**src/rtl/skinny_cms_pkg.sv**
```systemverilog
// Shared constants for the CMS-masked SKINNY-128 8-bit S-box pipeline.
// Gadget indices select each gadget's slice of the randomness bus.
package skinny_cms_pkg;

  localparam int SBOX8_LAT     = 4;
  localparam int SBOX8_NGADGET = 8;

  localparam int G_B764 = 0;
  localparam int G_B320 = 1;
  localparam int G_B216 = 2;
  localparam int G_B015 = 3;
  localparam int G_B131 = 4;
  localparam int G_B237 = 5;
  localparam int G_B303 = 6;
  localparam int G_B452 = 7;

  function automatic int rand_w(input int n);
    return SBOX8_NGADGET * n * n;
  endfunction

endpackage

```
**src/rtl/cms_sbox8_cfn_pipe.sv**
```systemverilog
// One CMS gadget computing NOR(a,b)^z on N-share bits.
// The cross products are refreshed, registered, then compressed after the register.
module cms_sbox8_cfn_pipe
  import skinny_cms_pkg::*;
#(
  parameter int N = 2
) (
  input  logic           clk,
  input  logic           rst_n,
  input  logic           en,
  input  logic [N-1:0]   a,
  input  logic [N-1:0]   b,
  input  logic [N-1:0]   z,
  input  logic [N*N-1:0] rr,
  output logic [N-1:0]   f
);

  localparam int NN = N * N;

  logic [N-1:0]  x, y, z_q;
  logic [NN-1:0] rg_d, rg_q;

  // Inverting share 0 alone inverts the unmasked value, so XOR of all x_i&y_j is ~a&~b.
  always_comb begin
    x    = a;
    y    = b;
    x[0] = ~a[0];
    y[0] = ~b[0];
    rg_d = '0;
    for (int i = 0; i < N; i++) begin
      for (int j = 0; j < N; j++) begin
        int k;
        k       = i * N + j;
        rg_d[k] = (x[i] & y[j]) ^ rr[k] ^ rr[(k + 1) % NN];
      end
    end
  end

  always_ff @(posedge clk or negedge rst_n) begin
    if (!rst_n) begin
      rg_q <= '0;
      z_q  <= '0;
    end else if (en) begin
      rg_q <= rg_d;
      z_q  <= z;
    end
  end

  always_comb begin
    f = z_q;
    for (int i = 0; i < N; i++) begin
      for (int j = 0; j < N; j++) begin
        f[i] = f[i] ^ rg_q[i * N + j];
      end
    end
  end

endmodule

```
**src/rtl/skinny_sbox8_cms_pipelined.sv**
```systemverilog
// N-share CMS-masked SKINNY-128 S8 with a register after each of its four nonlinear layers.
// Input bits and early gadget results are delay-lined so every gadget sees one byte.
module skinny_sbox8_cms_pipelined
  import skinny_cms_pkg::*;
#(
  parameter int N = 2
) (
  input  logic                   clk,
  input  logic                   rst_n,
  input  logic                   en,
  input  logic                   in_valid,
  input  logic [8*N-1:0]         si,
  input  logic [rand_w(N)-1:0]   r,
  output logic                   out_valid,
  output logic [8*N-1:0]         so
);

  localparam int NN = N * N;

  logic [N-1:0] a [8];
  logic [N-1:0] b1d, b5d;
  logic [N-1:0] b3d [2];
  logic [N-1:0] b7d [2];
  logic [N-1:0] b2d [3];
  logic [N-1:0] a0d [3];
  logic [N-1:0] a1d [3];
  logic [N-1:0] a2d [3];
  logic [N-1:0] a3d [2];
  logic [N-1:0] a4d [2];
  logic [N-1:0] a5d, a6d;
  logic [SBOX8_LAT-1:0] vpipe;

  function automatic logic [N-1:0] bs(input logic [8*N-1:0] v, input int k);
    logic [N-1:0] t;
    t = '0;
    for (int s = 0; s < N; s++) t[s] = v[8 * s + k];
    return t;
  endfunction

  cms_sbox8_cfn_pipe #(.N(N)) u_g0 (.clk(clk), .rst_n(rst_n), .en(en),
    .a(bs(si, 7)), .b(bs(si, 6)), .z(bs(si, 4)), .rr(r[G_B764*NN +: NN]), .f(a[0]));
  cms_sbox8_cfn_pipe #(.N(N)) u_g1 (.clk(clk), .rst_n(rst_n), .en(en),
    .a(bs(si, 3)), .b(bs(si, 2)), .z(bs(si, 0)), .rr(r[G_B320*NN +: NN]), .f(a[1]));
  cms_sbox8_cfn_pipe #(.N(N)) u_g2 (.clk(clk), .rst_n(rst_n), .en(en),
    .a(bs(si, 2)), .b(bs(si, 1)), .z(bs(si, 6)), .rr(r[G_B216*NN +: NN]), .f(a[2]));
  cms_sbox8_cfn_pipe #(.N(N)) u_g3 (.clk(clk), .rst_n(rst_n), .en(en),
    .a(a[0]), .b(a[1]), .z(b5d), .rr(r[G_B015*NN +: NN]), .f(a[3]));
  cms_sbox8_cfn_pipe #(.N(N)) u_g4 (.clk(clk), .rst_n(rst_n), .en(en),
    .a(a[1]), .b(b3d[0]), .z(b1d), .rr(r[G_B131*NN +: NN]), .f(a[4]));
  cms_sbox8_cfn_pipe #(.N(N)) u_g5 (.clk(clk), .rst_n(rst_n), .en(en),
    .a(a2d[0]), .b(a[3]), .z(b7d[1]), .rr(r[G_B237*NN +: NN]), .f(a[5]));
  cms_sbox8_cfn_pipe #(.N(N)) u_g6 (.clk(clk), .rst_n(rst_n), .en(en),
    .a(a[3]), .b(a0d[0]), .z(b3d[1]), .rr(r[G_B303*NN +: NN]), .f(a[6]));
  cms_sbox8_cfn_pipe #(.N(N)) u_g7 (.clk(clk), .rst_n(rst_n), .en(en),
    .a(a4d[0]), .b(a[5]), .z(b2d[2]), .rr(r[G_B452*NN +: NN]), .f(a[7]));

  // Index 0 of each line lags its source by one enabled cycle.
  always_ff @(posedge clk or negedge rst_n) begin
    if (!rst_n) begin
      b1d   <= '0;
      b5d   <= '0;
      a5d   <= '0;
      a6d   <= '0;
      vpipe <= '0;
      for (int i = 0; i < 2; i++) begin
        b3d[i] <= '0;
        b7d[i] <= '0;
        a3d[i] <= '0;
        a4d[i] <= '0;
      end
      for (int i = 0; i < 3; i++) begin
        b2d[i] <= '0;
        a0d[i] <= '0;
        a1d[i] <= '0;
        a2d[i] <= '0;
      end
    end else if (en) begin
      b1d    <= bs(si, 1);
      b5d    <= bs(si, 5);
      b3d[0] <= bs(si, 3);
      b3d[1] <= b3d[0];
      b7d[0] <= bs(si, 7);
      b7d[1] <= b7d[0];
      b2d[0] <= bs(si, 2);
      b2d[1] <= b2d[0];
      b2d[2] <= b2d[1];
      a0d[0] <= a[0];
      a0d[1] <= a0d[0];
      a0d[2] <= a0d[1];
      a1d[0] <= a[1];
      a1d[1] <= a1d[0];
      a1d[2] <= a1d[1];
      a2d[0] <= a[2];
      a2d[1] <= a2d[0];
      a2d[2] <= a2d[1];
      a3d[0] <= a[3];
      a3d[1] <= a3d[0];
      a4d[0] <= a[4];
      a4d[1] <= a4d[0];
      a5d    <= a[5];
      a6d    <= a[6];
      vpipe  <= {vpipe[SBOX8_LAT-2:0], in_valid};
    end
  end

  always_comb begin
    so = '0;
    for (int s = 0; s < N; s++) begin
      so[8 * s + 0] = a[7][s];
      so[8 * s + 1] = a5d[s];
      so[8 * s + 2] = a2d[2][s];
      so[8 * s + 3] = a4d[1][s];
      so[8 * s + 4] = a6d[s];
      so[8 * s + 5] = a1d[2][s];
      so[8 * s + 6] = a0d[2][s];
      so[8 * s + 7] = a3d[1][s];
    end
  end

  assign out_valid = vpipe[SBOX8_LAT-1];

endmodule

```
**config.mk**
```make
export PLATFORM = asap7
export DESIGN_NAME = skinny_sbox8_cms_pipelined
export DESIGN_NICKNAME = d
export VERILOG_FILES = /design/src/rtl/skinny_cms_pkg.sv /design/src/rtl/cms_sbox8_cfn_pipe.sv /design/src/rtl/skinny_sbox8_cms_pipelined.sv
export SDC_FILE = /design/constraint.sdc
export NUM_CORES = 1
export LEC_CHECK = 0
export BUFFER_PORTS_ARGS = -buffer_cell BUFx4_ASAP7_75t_R
export CAP_MARGIN = 10
export CORE_MARGIN = 1.5
export CORE_UTILIZATION = 57
export CORNER = TC
export CTS_BUF_LIST = BUFx16f_ASAP7_75t_R
export CTS_CLUSTER_SIZE = 30
export DETAILED_ROUTE_END_ITERATION = 8
export PLACE_DENSITY = 0.77
export SLEW_MARGIN = 20
export SYNTH_ARGS = -nofsm -noshare
export SYNTH_HDL_FRONTEND = slang
export SYNTH_HIERARCHICAL = 1
export SYNTH_MINIMUM_KEEP_SIZE = 0
export SYNTH_SLANG_ARGS = --single-unit
```
**constraint.sdc**
```tcl
# times in ps, capacitances in fF
create_clock -name clk -period 260 [get_ports clk]
set_input_delay 0 -clock clk [delete_from_list [all_inputs] [get_ports clk]]
set_output_delay 0 -clock clk [all_outputs]
set_load 2 [all_outputs]
```
== Word-level counts from Yosys, hierarchy flattened ==
Cells that the tools add are included.

* Register bits: 100
* Input port bits: 52
* Output and inout bits: 17
* Logic and storage cells: 182

* Bitwise logic cells: 141

{| class="wikitable"
|+ Operators by type and width
! kind !! count
|-
| $xor A1 B1 Y1 || 96
|-
| $and A1 B1 Y1 || 32
|-
| $not A1 Y1 || 13
|}

== Longest topological paths before layout ==
Gate-level depths: netlist of run 1.

* Depth after elaboration: 6
* Mapped depth: 5
* Gate-level depth less buffers: 5

== Hierarchy ==
The synthesis of run 1 kept the hierarchy.

{| class="wikitable"
|+ By module, submodules not included
! module !! instances !! cells each !! area an instance (um^2) !! seq. area each (um^2)
|-
| cms_sbox8_cfn_pipe || 8 || 37 || 6.065 || 2.274
|-
| skinny_sbox8_cms_pipelined || 1 || 222 || 33.315 || 19.712
|}

== Least setup slack after synthesis of run 1 ==
OpenSTA, ideal clock, no wires.

* Path type: reg2reg
* Start point: register u_g1.rg_q[0]
* End point: register u_g4.rg_q[1]
* Setup time: 28.4 ps
* Data arrival time: 193.0 ps
* Data required time: 231.6 ps
* Slack: 38.6 ps
* Stages on the path, launching flop included: 6
* Path buffers: 0
* Clock period less this slack: 221.4 ps
* Path through: DFFASRHQNx1 > XOR2x2 > XNOR2x2 > INVx1 > AOI211x1 > AOI211x1

{| class="wikitable"
|+ RTL lines
! item !! line !! RTL
|-
| from (decl) || cms_sbox8_cfn_pipe.sv:21 || <nowiki>logic [NN-1:0] rg_d, rg_q;</nowiki>
|-
| from (signal assigned) || cms_sbox8_cfn_pipe.sv:44 || <nowiki>rg_q <= rg_d;</nowiki>
|-
| to (signal assigned) || cms_sbox8_cfn_pipe.sv:44 ||
|-
| to (decl) || cms_sbox8_cfn_pipe.sv:21 ||
|}

==> PnR_summary.wiki, run 1 <==
{| class="wikitable"
! Metric !! Value
|-
| Run status || completed
|-
| Placed inst area || a little over 90 µm²
|-
| Routability cong. || roughly 0.52
|-
| Share of post-route cells with drive strength above 1 || about a third
|-
| Synthesized area per cell || 0.1580 µm²
|-
| M4 WL || 110 µm
|-
| Register bit total from synthesis || 100
|-
| Worst-case register-to-register setup slack || approximately 26 ps
|-
| Sequential Power Share || 38.0%
|-
| Capturing instance or port of the critical path || u_g6/rg_q[1]
|-
| Root buf cell || BUFx16f_ASAP7_75t_R
|-
| Initial Util || 59.07%
|-
| Die X-Extent || 14.98 µm
|-
| DIE AREA || approximately 220 µm²
|-
| Number of antenna repair diodes || 0
|-
| Fin worst setup slack || about 26 ps
|-
| Number of sinks on the clock net || 100
|-
| Vias || 5002
|-
| Number of unique standard cell types used by synthesis || 20
|-
| Setup repair after global routing missed its margin || no
|-
| Wire length per cell || ~1.7 µm
|-
| Drt via density || approximately 6.0
|-
| PD cells || ~17000 nW/µm²
|-
| Worst slew margin || about 64%
|-
| Design Area, Final || roughly 100 µm²
|-
| Number of cells traversed by the worst register-to-register path || 5
|-
| Total power of the final layout || between 1.5 and 2 mW
|-
| Total Routing Usage GR || 7.646%
|-
| Maximum net fanout on the critical path || 5
|-
| Number of endpoints failing setup at the final stage || 0
|-
| Number of top-level design ports || roughly 70
|-
| IO buf count || 68
|-
| R2r endpoint || u_g6/rg_q[1]
|-
| Growth of design area from synthesis to finish || 24.69%
|-
| Number of nets at the end of the flow || just under 800
|-
| Iteration count of the initial detailed-routing pass || 3
|-
| Leakage power of the design || about 65 nW
|-
| Bufs on Longest Clock Path || 2
|-
| Vias in the first global route || 4790
|-
| M2 wire length || roughly 530 µm
|-
| Final global-route overflow total || 0
|-
| M3 WL || ~690 µm
|-
| Share of power burned in the clock network || 24.8%
|-
| Number of instances in the synthesized netlist || 518
|-
| Violation count after the first detailed-routing iteration || ~110
|-
| Final clock skew || roughly 4.1 ps
|-
| Transition time at the pin with the least slew margin || roughly 120 ps
|-
| Number of slew-limit violations in the final report || 0
|-
| Cell Int Power || around 1.2 mW
|-
| Part of the power in combinational logic || between 30% and 40%
|-
| WL final || roughly 1.4 mm
|-
| Postcts setup bufs || 0
|-
| Startpoint types || flip-flop
|-
| Mapped cell area || between 80 and 90 µm²
|-
| Setup Crit Path Kind || flip-flop to flip-flop
|-
| Remaining antenna violation count || 0
|-
| TritonCTS clock tree || done
|-
| Data arrival at the endpoint of the critical path || 258 ps
|-
| DP Worst Slack || 28.27 ps
|-
| Floorplan core area || around 140 µm²
|-
| Max Clock Freq || between 4000 and 5000 MHz
|-
| Worst IR Drop VDD || slightly above 8 mV
|-
| Row Count || 43
|-
| Clock latency on the worst-skew pair || 49 ps
|-
| Timing startpoint of the critical path || u_g3/rg_q[0]
|-
| Min-Delay Path Class || primary input to flip-flop
|-
| Min cycle time layout || around 230 ps
|-
| Fin crit share || around nine tenths
|-
| Global-route wire length before repair || 2.274 mm
|-
| Required time of the critical path || roughly 280 ps
|-
| Net switching power || 537.0 µW
|-
| Critical Path End Type || flip-flop
|-
| Sequential-to-total area share from yosys stat || around 46%
|-
| Number of buffers created by CTS || 9
|-
| Cts hold-fix bufs || 66
|-
| Total number of H-tree levels || 3
|-
| Number of remaining DRC errors || 0
|-
| Max-capacitance violation count || 0
|-
| Die Height || between 10 and 15 µm
|-
| Reg2Reg Launch Point || u_g3/rg_q[0]
|-
| Pin count of the biggest net entering global routing || 59
|-
| Final Hold Violating Endpoints || 0
|-
| Resized Gates After CTS || 0
|-
| Clock transition at path regs || 13 ps
|-
| Total Negative Setup Slacks || 0 ps
|-
| Number of warnings issued by yosys || 40
|-
| Fraction of power spent switching nets || a little under a third
|-
| Half-perimeter wire length of the detailed placement result || 965.7 µm
|}
kinds of logic (layout without fill, tap and decap cells):
logic type / count (synthesis) / after routing / share of synthesized area [%]
compound gates: 116 / 116 / 16.59
simple gates: 116 / 116 / 12.68
flops: 100 / 100 / 46.32
buf+inv: 97 / 229 / 7.394
xor+xnor: 80 / 80 / 16.53
other cells: 9 / 100 / 0.4810
power groups by stage:
stage	logic (mW)	registers (mW)	clock network, mW
5_1_grt	0.663	0.650	0.439
3_3_place_gp	0.600	0.648	0
6_report	0.632	0.643	0.419
2_1_floorplan	0.494	0.638	0
4_1_cts	0.632	0.644	0.423
3_5_place_dp	0.608	0.651	0
layer usage:
metal  global-route usage, %  share of wire (%)
M2                     17.43                 39
M3                     15.39                 50
M4                     2.158                8.0
M5                     2.524                2.7
M6                         0                  0
M7                         0                  0
synthesized netlist by cell type:
| library cell | instances | share of area, % |
|---|---|---|
| AOI211x1_ASAP7_75t_R | 32 | 6.8 |
| NOR2x1_ASAP7_75t_R | 65 | 6.9 |
| AO21x1_ASAP7_75t_R | 41 | 4.4 |
| INVx1_ASAP7_75t_R | 67 | 3.6 |
| DFFASRHQNx1_ASAP7_75t_R | 100 | 46 |
| XNOR2x2_ASAP7_75t_R | 16 | 3.1 |
| BUFx2_ASAP7_75t_R | 10 | 0.89 |
| OA21x2_ASAP7_75t_R | 27 | 3.4 |
| NAND2x1_ASAP7_75t_R | 27 | 2.9 |
| AND4x1_ASAP7_75t_R | 16 | 2.0 |
| BUFx3_ASAP7_75t_R | 9 | 0.96 |
| XOR2x2_ASAP7_75t_R | 16 | 3.1 |
| XNOR2x1_ASAP7_75t_R | 32 | 6.8 |
| XOR2x1_ASAP7_75t_R | 16 | 3.4 |
| BUFx4f_ASAP7_75t_R | 8 | 1.1 |
| AO21x2_ASAP7_75t_R | 16 | 2.0 |
| AND2x2_ASAP7_75t_R | 8 | 0.86 |
| BUFx12f_ASAP7_75t_R | 2 | 0.64 |
| BUFx6f_ASAP7_75t_R | 1 | 0.18 |
| TIEHIx1_ASAP7_75t_R | 9 | 0.48 |
per-stage QoR:
stage               utilization, %  std cells  hold WS [ps]
finish                       73.65        827         2.859
global route                 73.65        827         2.992
CTS                          73.19        825        0.3090
detailed placement           67.32        743         30.38
global placement             67.32        743         30.90
floorplan                        -        609        -21.16
critical path, stage by stage, from the launching register on:
cell and delay (ps):
DFFASRHQNx1_ASAP7_75t_R 65, XOR2x2_ASAP7_75t_R 41, XNOR2x2_ASAP7_75t_R 42, INVx1_ASAP7_75t_R 17, AOI211x1_ASAP7_75t_R 24, AOI211x1_ASAP7_75t_R 21
sequential cells by signal (all words and copies together), names as in the netlist, 4 cells and up:
name       count
u_g6/rg_q      4
u_g0/rg_q      4
u_g4/rg_q      4
b3d            4
b7d            4
u_g1/rg_q      4
vpipe          4
u_g2/rg_q      4
a2d            4
b2d            6
u_g3/rg_q      4
u_g7/rg_q      4
a1d            4
so            10
u_g5/rg_q      4
a0d            4
cell type report:
cell class,count,area (µm²)
Clock inverter,7,0.4374
Tie cell,100,4.374
Inverter,67,2.931
Clock buffer,9,2.887
Fill cell,660,36.51
Sequential cell,100,37.91
Timing Repair Buffer,146,13.52
Multi-Input combinational cell,312,37.49
Tap cell,86,2.508
how the worst min path moves through the flow:
stage | startpoint | end | cells past startpoint
3_3_place_gp | rst_n | u_g7/rg_q[3] | 1
4_1_cts | si[2] | b2d[4] | 3
3_5_place_dp | rst_n | u_g7/rg_q[3] | 1
5_1_grt | si[2] | b2d[4] | 3
2_1_floorplan | rst_n | a0d[2] | 0
6_report | si[9] | u_g2/rg_q[1] | 4
placed cells by master, fill, tap and decap left out:
| master | count |
|---|---|
| XOR2x1_ASAP7_75t_R | 16 |
| INVx2_ASAP7_75t_R | 1 |
| BUFx5_ASAP7_75t_R | 1 |
| TIEHIx1_ASAP7_75t_R | 100 |
| AOI211x1_ASAP7_75t_R | 32 |
| NOR2x1_ASAP7_75t_R | 65 |
| BUFx16f_ASAP7_75t_R | 11 |
| BUFx4_ASAP7_75t_R | 67 |
| AO21x1_ASAP7_75t_R | 41 |
| DFFASRHQNx1_ASAP7_75t_R | 100 |
| BUFx3_ASAP7_75t_R | 6 |
| OA21x2_ASAP7_75t_R | 27 |
| XNOR2x2_ASAP7_75t_R | 16 |
| INVx1_ASAP7_75t_R | 69 |
| XOR2x2_ASAP7_75t_R | 16 |
| INVx3_ASAP7_75t_R | 4 |
| AND2x2_ASAP7_75t_R | 8 |
| BUFx6f_ASAP7_75t_R | 4 |
| AO21x2_ASAP7_75t_R | 16 |
| BUFx2_ASAP7_75t_R | 66 |
| NAND2x1_ASAP7_75t_R | 27 |
| XNOR2x1_ASAP7_75t_R | 32 |
| AND4x1_ASAP7_75t_R | 16 |
No activity file was read; power rests on OpenSTA's default activity.
==> run 2: changes to the inputs <==
--- a/config.mk
+++ b/config.mk
@@ -13,6 +13,7 @@
 export CTS_BUF_LIST = BUFx16f_ASAP7_75t_R
 export CTS_CLUSTER_SIZE = 30
 export DETAILED_ROUTE_END_ITERATION = 8
+export GPL_TIMING_DRIVEN = 0
 export PLACE_DENSITY = 0.77
 export SLEW_MARGIN = 20
 export SYNTH_ARGS = -nofsm -noshare
==> run 2 against run 1 <==
Sequential power about the same. Routed wire length increased by 9.5%. Design area rose by 1.8%. Register-to-register slack got worse by 3 ps. Maximum frequency shrank 1.5%. Worst hold slack worse by 0.80 ps. Non-clock buffer count is 19 higher. Final cell count increased by 2.2%. First-iteration DRC count is 20% lower. Sequential share of layout area is 0.65 points lower. Combinational power grew 3.6%.
==> PnR_summary.wiki, run 2 (synthesized netlist as in run 1, its figures left out) <==
{| class="wikitable"
! Metric !! Value
|-
| Run status || completed
|-
| Min cycle time layout || between 200 and 250 ps
|-
| Number of sinks on the clock net || 100
|-
| Initial Util || 59.07%
|-
| DIE AREA || 224.5 µm²
|-
| Max Clock Freq || approximately 4200 MHz
|-
| Total Routing Usage GR || between 8 and 9%
|-
| Die X-Extent || about 15 µm
|-
| TritonCTS clock tree || done
|-
| Routability cong. || 0.5138
|-
| Growth of design area from synthesis to finish || 26.90%
|-
| Global-route wire length before repair || ~2.4 mm
|-
| Total Negative Setup Slacks || 0 ps
|-
| Floorplan core area || around 140 µm²
|-
| Vias in the first global route || between 5000 and 6000
|-
| Final clock skew || roughly 4.2 ps
|-
| Half-perimeter wire length of the detailed placement result || 1.052 mm
|-
| Total number of H-tree levels || 3
|-
| Transition time at the pin with the least slew margin || ~140 ps
|-
| Violation count after the first detailed-routing iteration || 87
|-
| Min-Delay Path Class || primary input to async pin
|-
| Wire length per cell || 1.775 µm
|-
| Leakage power of the design || approximately 67 nW
|-
| Number of remaining DRC errors || 0
|-
| Number of endpoints failing setup at the final stage || 0
|-
| Remaining antenna violation count || 0
|-
| Startpoint types || flip-flop
|-
| Bufs on Longest Clock Path || 2
|-
| Number of buffers created by CTS || 9
|-
| Number of nets at the end of the flow || 807
|-
| Number of antenna repair diodes || 0
|-
| Required time of the critical path || between 200 and 300 ps
|-
| Worst IR Drop VDD || between 7 and 8 mV
|-
| WHS || roughly 2.1 ps
|-
| Number of slew-limit violations in the final report || 0
|-
| Share of post-route cells with drive strength above 1 || between 30 and 40%
|-
| Setup Crit Path Kind || flip-flop to flip-flop
|-
| PD cells || roughly 16000 nW/µm²
|-
| Iteration count of the initial detailed-routing pass || 4
|-
| Die Height || 14.98 µm
|-
| Final Hold Violating Endpoints || 0
|-
| Worst slew margin || 55.92%
|-
| Number of top-level design ports || 69
|-
| WL final || roughly 1.5 mm
|-
| Critical Path End Type || flip-flop
|-
| Max-capacitance violation count || 0
|-
| Clock latency on the worst-skew pair || roughly 50 ps
|-
| Final global-route overflow total || 0
|-
| Data arrival at the endpoint of the critical path || 266 ps
|-
| Total power of the final layout || between 1.5 and 2 mW
|-
| Maximum net fanout on the critical path || 7
|-
| Commonest cells after routing, fill and taps aside || DFFASRHQNx1_ASAP7_75t_R (100), TIEHIx1_ASAP7_75t_R (100), BUFx2_ASAP7_75t_R (75), INVx1_ASAP7_75t_R (69), BUFx4_ASAP7_75t_R (68)
|-
| IO buf count || a little under 70
|-
| Filler cell count in the final layout || around 640
|-
| Setup repair after global routing missed its margin || no
|-
| Vias || 5214
|-
| Row Count || 43
|-
| Fin crit share || 91.24%
|-
| Root buf cell || BUFx16f_ASAP7_75t_R
|-
| Clock transition at path regs || between 10 and 15 ps
|-
| Postcts setup bufs || 0
|-
| Drt via density || just over 6
|-
| Largest register FFs || 10
|-
| Pin count of the biggest net entering global routing || a little over 100
|}
-- run 2: cell count changes in the layout (fill, tap and decap cells not counted), sizes merged --
cell  delta
BUF     +19
INV      -1
-- run 2: critical path: stages, from the launching register on --
cell and delay [ps]:
DFFASRHQNx1_ASAP7_75t_R 64, XOR2x2_ASAP7_75t_R 41, XNOR2x2_ASAP7_75t_R 46, AND2x2_ASAP7_75t_R 28, XNOR2x1_ASAP7_75t_R 12, AO21x2_ASAP7_75t_R 22
-- run 2: path summary, 6_finish.rpt --
check,start,slack (ps),endpoint,cells after the start
max,u_g3/rg_q[2],23,u_g5/rg_q[3],5
min,rst_n,2,vpipe[3],4
max reg2reg,u_g3/rg_q[2],23,u_g5/rg_q[3],5
min reg2reg,u_g7/rg_q[2],67,u_g7/rg_q[2],1
max in group asynchronous,rst_n,193,so[13],4
min in group clk,si[1],4,b1d[0],3
-- run 2: layout make-up --
type | instances | area [µm²] | area share, %
plain buffers | 30 | 3.120 | 3.004
clock buffers | 9 | 2.887 | 2.780
clock inverters | 6 | 0.3208 | 0.3089
inverters | 67 | 2.931 | 2.822
multi-input cells | 312 | 37.49 | 36.09
flip-flops and latches | 100 | 37.91 | 36.50
well taps | 86 | 2.508 | 2.415
tie cells | 100 | 4.374 | 4.212
repair buffers | 135 | 12.32 | 11.86
-- run 2: where the power goes --
| part | internal [mW] | leakage, nW | total, mW | switching [mW] |
|---|---|---|---|---|
| Sequential | 0.555 | 17.9 | 0.643 | 0.0883 |
| Combinational | 0.370 | 44.5 | 0.655 | 0.285 |
| Clock | 0.242 | 4.86 | 0.411 | 0.169 |
| Total | 1.17 | 67.3 | 1.71 | 0.542 |
-- run 2: routing by layer --
layer	wire [µm]	track usage (%)
M2	569	18.53
M3	774	17.28
M4	121	2.210
M5	35	2.236
M6	0	0
M7	0	0
-- run 2: stage by stage --
stage	utilization (%)	setup WS (ps)	area, µm²	std cells
after floorplan	-	38.62	85.82	609
after global placement	68.76	30.45	95.27	763
after detailed placement	68.76	27.30	95.27	763
after CTS	74.33	22.06	103.0	840
after global routing	74.96	17.10	103.9	845
final	74.96	22.77	103.9	845
-- run 2: repair_timing --
item,4_1_cts,5_1_grt
hold buffers,62,3
setup endpoints to repair,0,0
hold endpoints to repair,33,31
gates resized for setup,0,0
==> run 3: changes to the inputs <==
--- a/config.mk
+++ b/config.mk
@@ -10,7 +10,7 @@
 export CORE_MARGIN = 1.5
 export CORE_UTILIZATION = 57
 export CORNER = TC
-export CTS_BUF_LIST = BUFx16f_ASAP7_75t_R
+export CTS_BUF_LIST = BUFx8_ASAP7_75t_R
 export CTS_CLUSTER_SIZE = 30
 export DETAILED_ROUTE_END_ITERATION = 8
 export GPL_TIMING_DRIVEN = 0
==> run 3 against run 2 <==
Final cell count rose by 2.6%. Clock power fell by 29%. Global-route usage rose by 0.22 points. Combinational power rose by 0.9%. Non-clock buffer count rose by 22. Highest routed layer unchanged. First-iteration DRC count fell by 11%. Die area did not move.
==> PnR_summary.wiki, run 3 (synthesized netlist as in run 1, its figures left out) <==
{| class="wikitable"
! Metric !! Value
|-
| Data arrival at the endpoint of the critical path || between 200 and 300 ps
|-
| Worst-case register-to-register setup slack || approximately 23 ps
|-
| Required time of the critical path || around 300 ps
|-
| Maximum net fanout on the critical path || 7
|-
| Violation count after the first detailed-routing iteration || 77
|-
| Routability cong. || 0.5138
|-
| Transition time at the pin with the least slew margin || 91.56 ps
|-
| Cell type of the slowest stage on the worst timing path || DFFASRHQNx1_ASAP7_75t_R
|-
| Slowest stage delay, CP || roughly 66 ps
|-
| Resized Gates After CTS || 0
|-
| Row Count || 43
|-
| Number of sinks on the clock net || 100
|-
| DIE AREA || 224.5 µm²
|-
| Max Clock Freq || ~4200 MHz
|-
| Cts hold-fix bufs || 85
|-
| Bufs on Longest Clock Path || 2
|-
| Largest register FFs || 10
|-
| Reg2Reg Launch Point || u_g3/rg_q[2]
|-
| Growth of design area from synthesis to finish || 27.54%
|-
| Startpoint types || flip-flop
|-
| Pin count of the biggest net entering global routing || just over 100
|-
| Number of slew-limit violations in the final report || 0
|-
| Critical Path End Type || flip-flop
|-
| Floorplan core area || 138.6 µm²
|-
| Number of buffers created by CTS || 9
|-
| Min cycle time layout || 237.1 ps
|-
| Design Area, Final || ~100 µm²
|-
| Total number of H-tree levels || 3
|-
| IO buf count || about 70
|-
| Number of nets at the end of the flow || a little over 800
|-
| TritonCTS clock tree || done
|-
| Iteration count of the initial detailed-routing pass || 3
|-
| Wire length per cell || ~1.8 µm
|-
| Initial Util || 59.07%
|-
| Capturing instance or port of the critical path || u_g5/rg_q[3]
|-
| Leakage power of the design || around 67 nW
|-
| Crit path depth || 5
|-
| Postcts setup bufs || 0
|-
| Final global-route overflow total || 0
|-
| Number of antenna repair diodes || 0
|-
| WL final || between 1.5 and 2 mm
|-
| Commonest cells after routing, fill and taps aside || DFFASRHQNx1_ASAP7_75t_R (100), TIEHIx1_ASAP7_75t_R (100), BUFx2_ASAP7_75t_R (97), INVx1_ASAP7_75t_R (69), BUFx4_ASAP7_75t_R (68)
|-
| PD cells || approximately 15000 nW/µm²
|-
| Fin crit share || 91.20%
|-
| Total Negative Setup Slacks || 0 ps
|-
| Timing startpoint of the critical path || u_g3/rg_q[2]
|-
| R2r endpoint || u_g5/rg_q[3]
|-
| Critical path buffer and inverter count || 0
|-
| Number of remaining DRC errors || 0
|-
| Setup repair after global routing missed its margin || no
|-
| Die Height || 14.98 µm
|-
| Placed inst area || between 90 and 100 µm²
|-
| Vias || roughly 5200
|-
| Final clock skew || 3.187 ps
|-
| Worst slew margin || a little under three quarters
|-
| Root buf cell || BUFx8_ASAP7_75t_R
|-
| Vias in the first global route || between 5000 and 6000
|-
| Max-capacitance violation count || 0
|-
| Total Routing Usage GR || under 10%
|-
| Remaining antenna violation count || 0
|-
| Setup Crit Path Kind || flip-flop to flip-flop
|-
| Number of cells traversed by the worst register-to-register path || 5
|-
| Final Hold Violating Endpoints || 0
|-
| Die X-Extent || around 15 µm
|-
| Half-perimeter wire length of the detailed placement result || around 1.1 mm
|-
| Min-Delay Path Class || primary input to async pin
|-
| Cells along the critical path || XOR2x2 -> XNOR2x2 -> AND2x2 -> XNOR2x1 -> AO21x2
|-
| Number of endpoints failing setup at the final stage || 0
|-
| Number of top-level design ports || 69
|-
| Clock transition at path regs || 18 ps
|-
| Worst IR Drop VDD || just under 7 mV
|-
| Share of post-route cells with drive strength above 1 || around 36%
|-
| Run status || completed
|-
| Global-route wire length before repair || 2.493 mm
|-
| Drt via density || about 6.0
|-
| Clock latency on the worst-skew pair || 55 ps
|-
| Crit-path leading delay family || XOR/XNOR gates
|}
run 3: changes by cell type in the layout (fill, tap and decap cells not counted), sizes merged:
cell,previous run,this run
BUF,174,198
INV,73,71
run 3: layer usage:
metal  track usage (%)  share of wire [%]  routed length (µm)  vias up
M7                   0                  0                   0        -
M5               2.578                2.6                  40        0
M2               18.85                 37                 561     2911
M4               2.192                8.2                 125       40
M3               17.74                 52                 799      312
M1                   -                  -                   -     1972
M6                   0                  0                   0        0
run 3: final cells by class:
class | count | area (µm²)
Buffer | 30 | 3.120
Clock buffer | 11 | 1.925
Clock inverter | 4 | 0.2041
Fill cell | 631 | 34.18
Inverter | 67 | 2.931
Multi-Input combinational cell | 312 | 37.49
Sequential cell | 100 | 37.91
Tap cell | 86 | 2.508
Tie cell | 100 | 4.374
Timing Repair Buffer | 157 | 13.92
run 3: how the worst min path moves through the flow:
stage / end / start / slack, ps
3_3_place_gp: u_g0/z_q[1] / si[12] / 31
2_1_floorplan: a0d[2] / rst_n / -21
4_1_cts: u_g2/rg_q[2] / r[10] / 0.4
3_5_place_dp: u_g0/z_q[1] / si[12] / 31
6_report: u_g7/rg_q[1] / rst_n / 0.1
5_1_grt: u_g7/rg_q[1] / rst_n / 1
run 3: stage by stage:
stage | utilization (%) | cells | total power, mW | hold slack, ps | setup WS [ps]
3_3_place_gp | 68.76 | 763 | 1.272 | 31.21 | 30.45
3_5_place_dp | 68.76 | 763 | 1.281 | 31.41 | 27.30
6_report | 75.33 | 867 | 1.594 | 0.1322 | 22.89
2_1_floorplan | - | 609 | 1.132 | -21.16 | 38.62
5_1_grt | 75.33 | 867 | 1.648 | 1.128 | 17.88
4_1_cts | 74.77 | 863 | 1.594 | 0.4168 | 22.59
run 3: report_power, final:
group          switching [mW]  internal, mW  total, mW
sequential             0.0881         0.552      0.640
clock                   0.146         0.147      0.293
combinational           0.286         0.375      0.661
total                   0.520          1.07       1.59
run 3: worst reg2reg max path, stage by stage, from the launching register on:
cell,delay (ps)
DFFASRHQNx1_ASAP7_75t_R,66
XOR2x2_ASAP7_75t_R,41
XNOR2x2_ASAP7_75t_R,47
AND2x2_ASAP7_75t_R,31
XNOR2x1_ASAP7_75t_R,12
AO21x2_ASAP7_75t_R,22
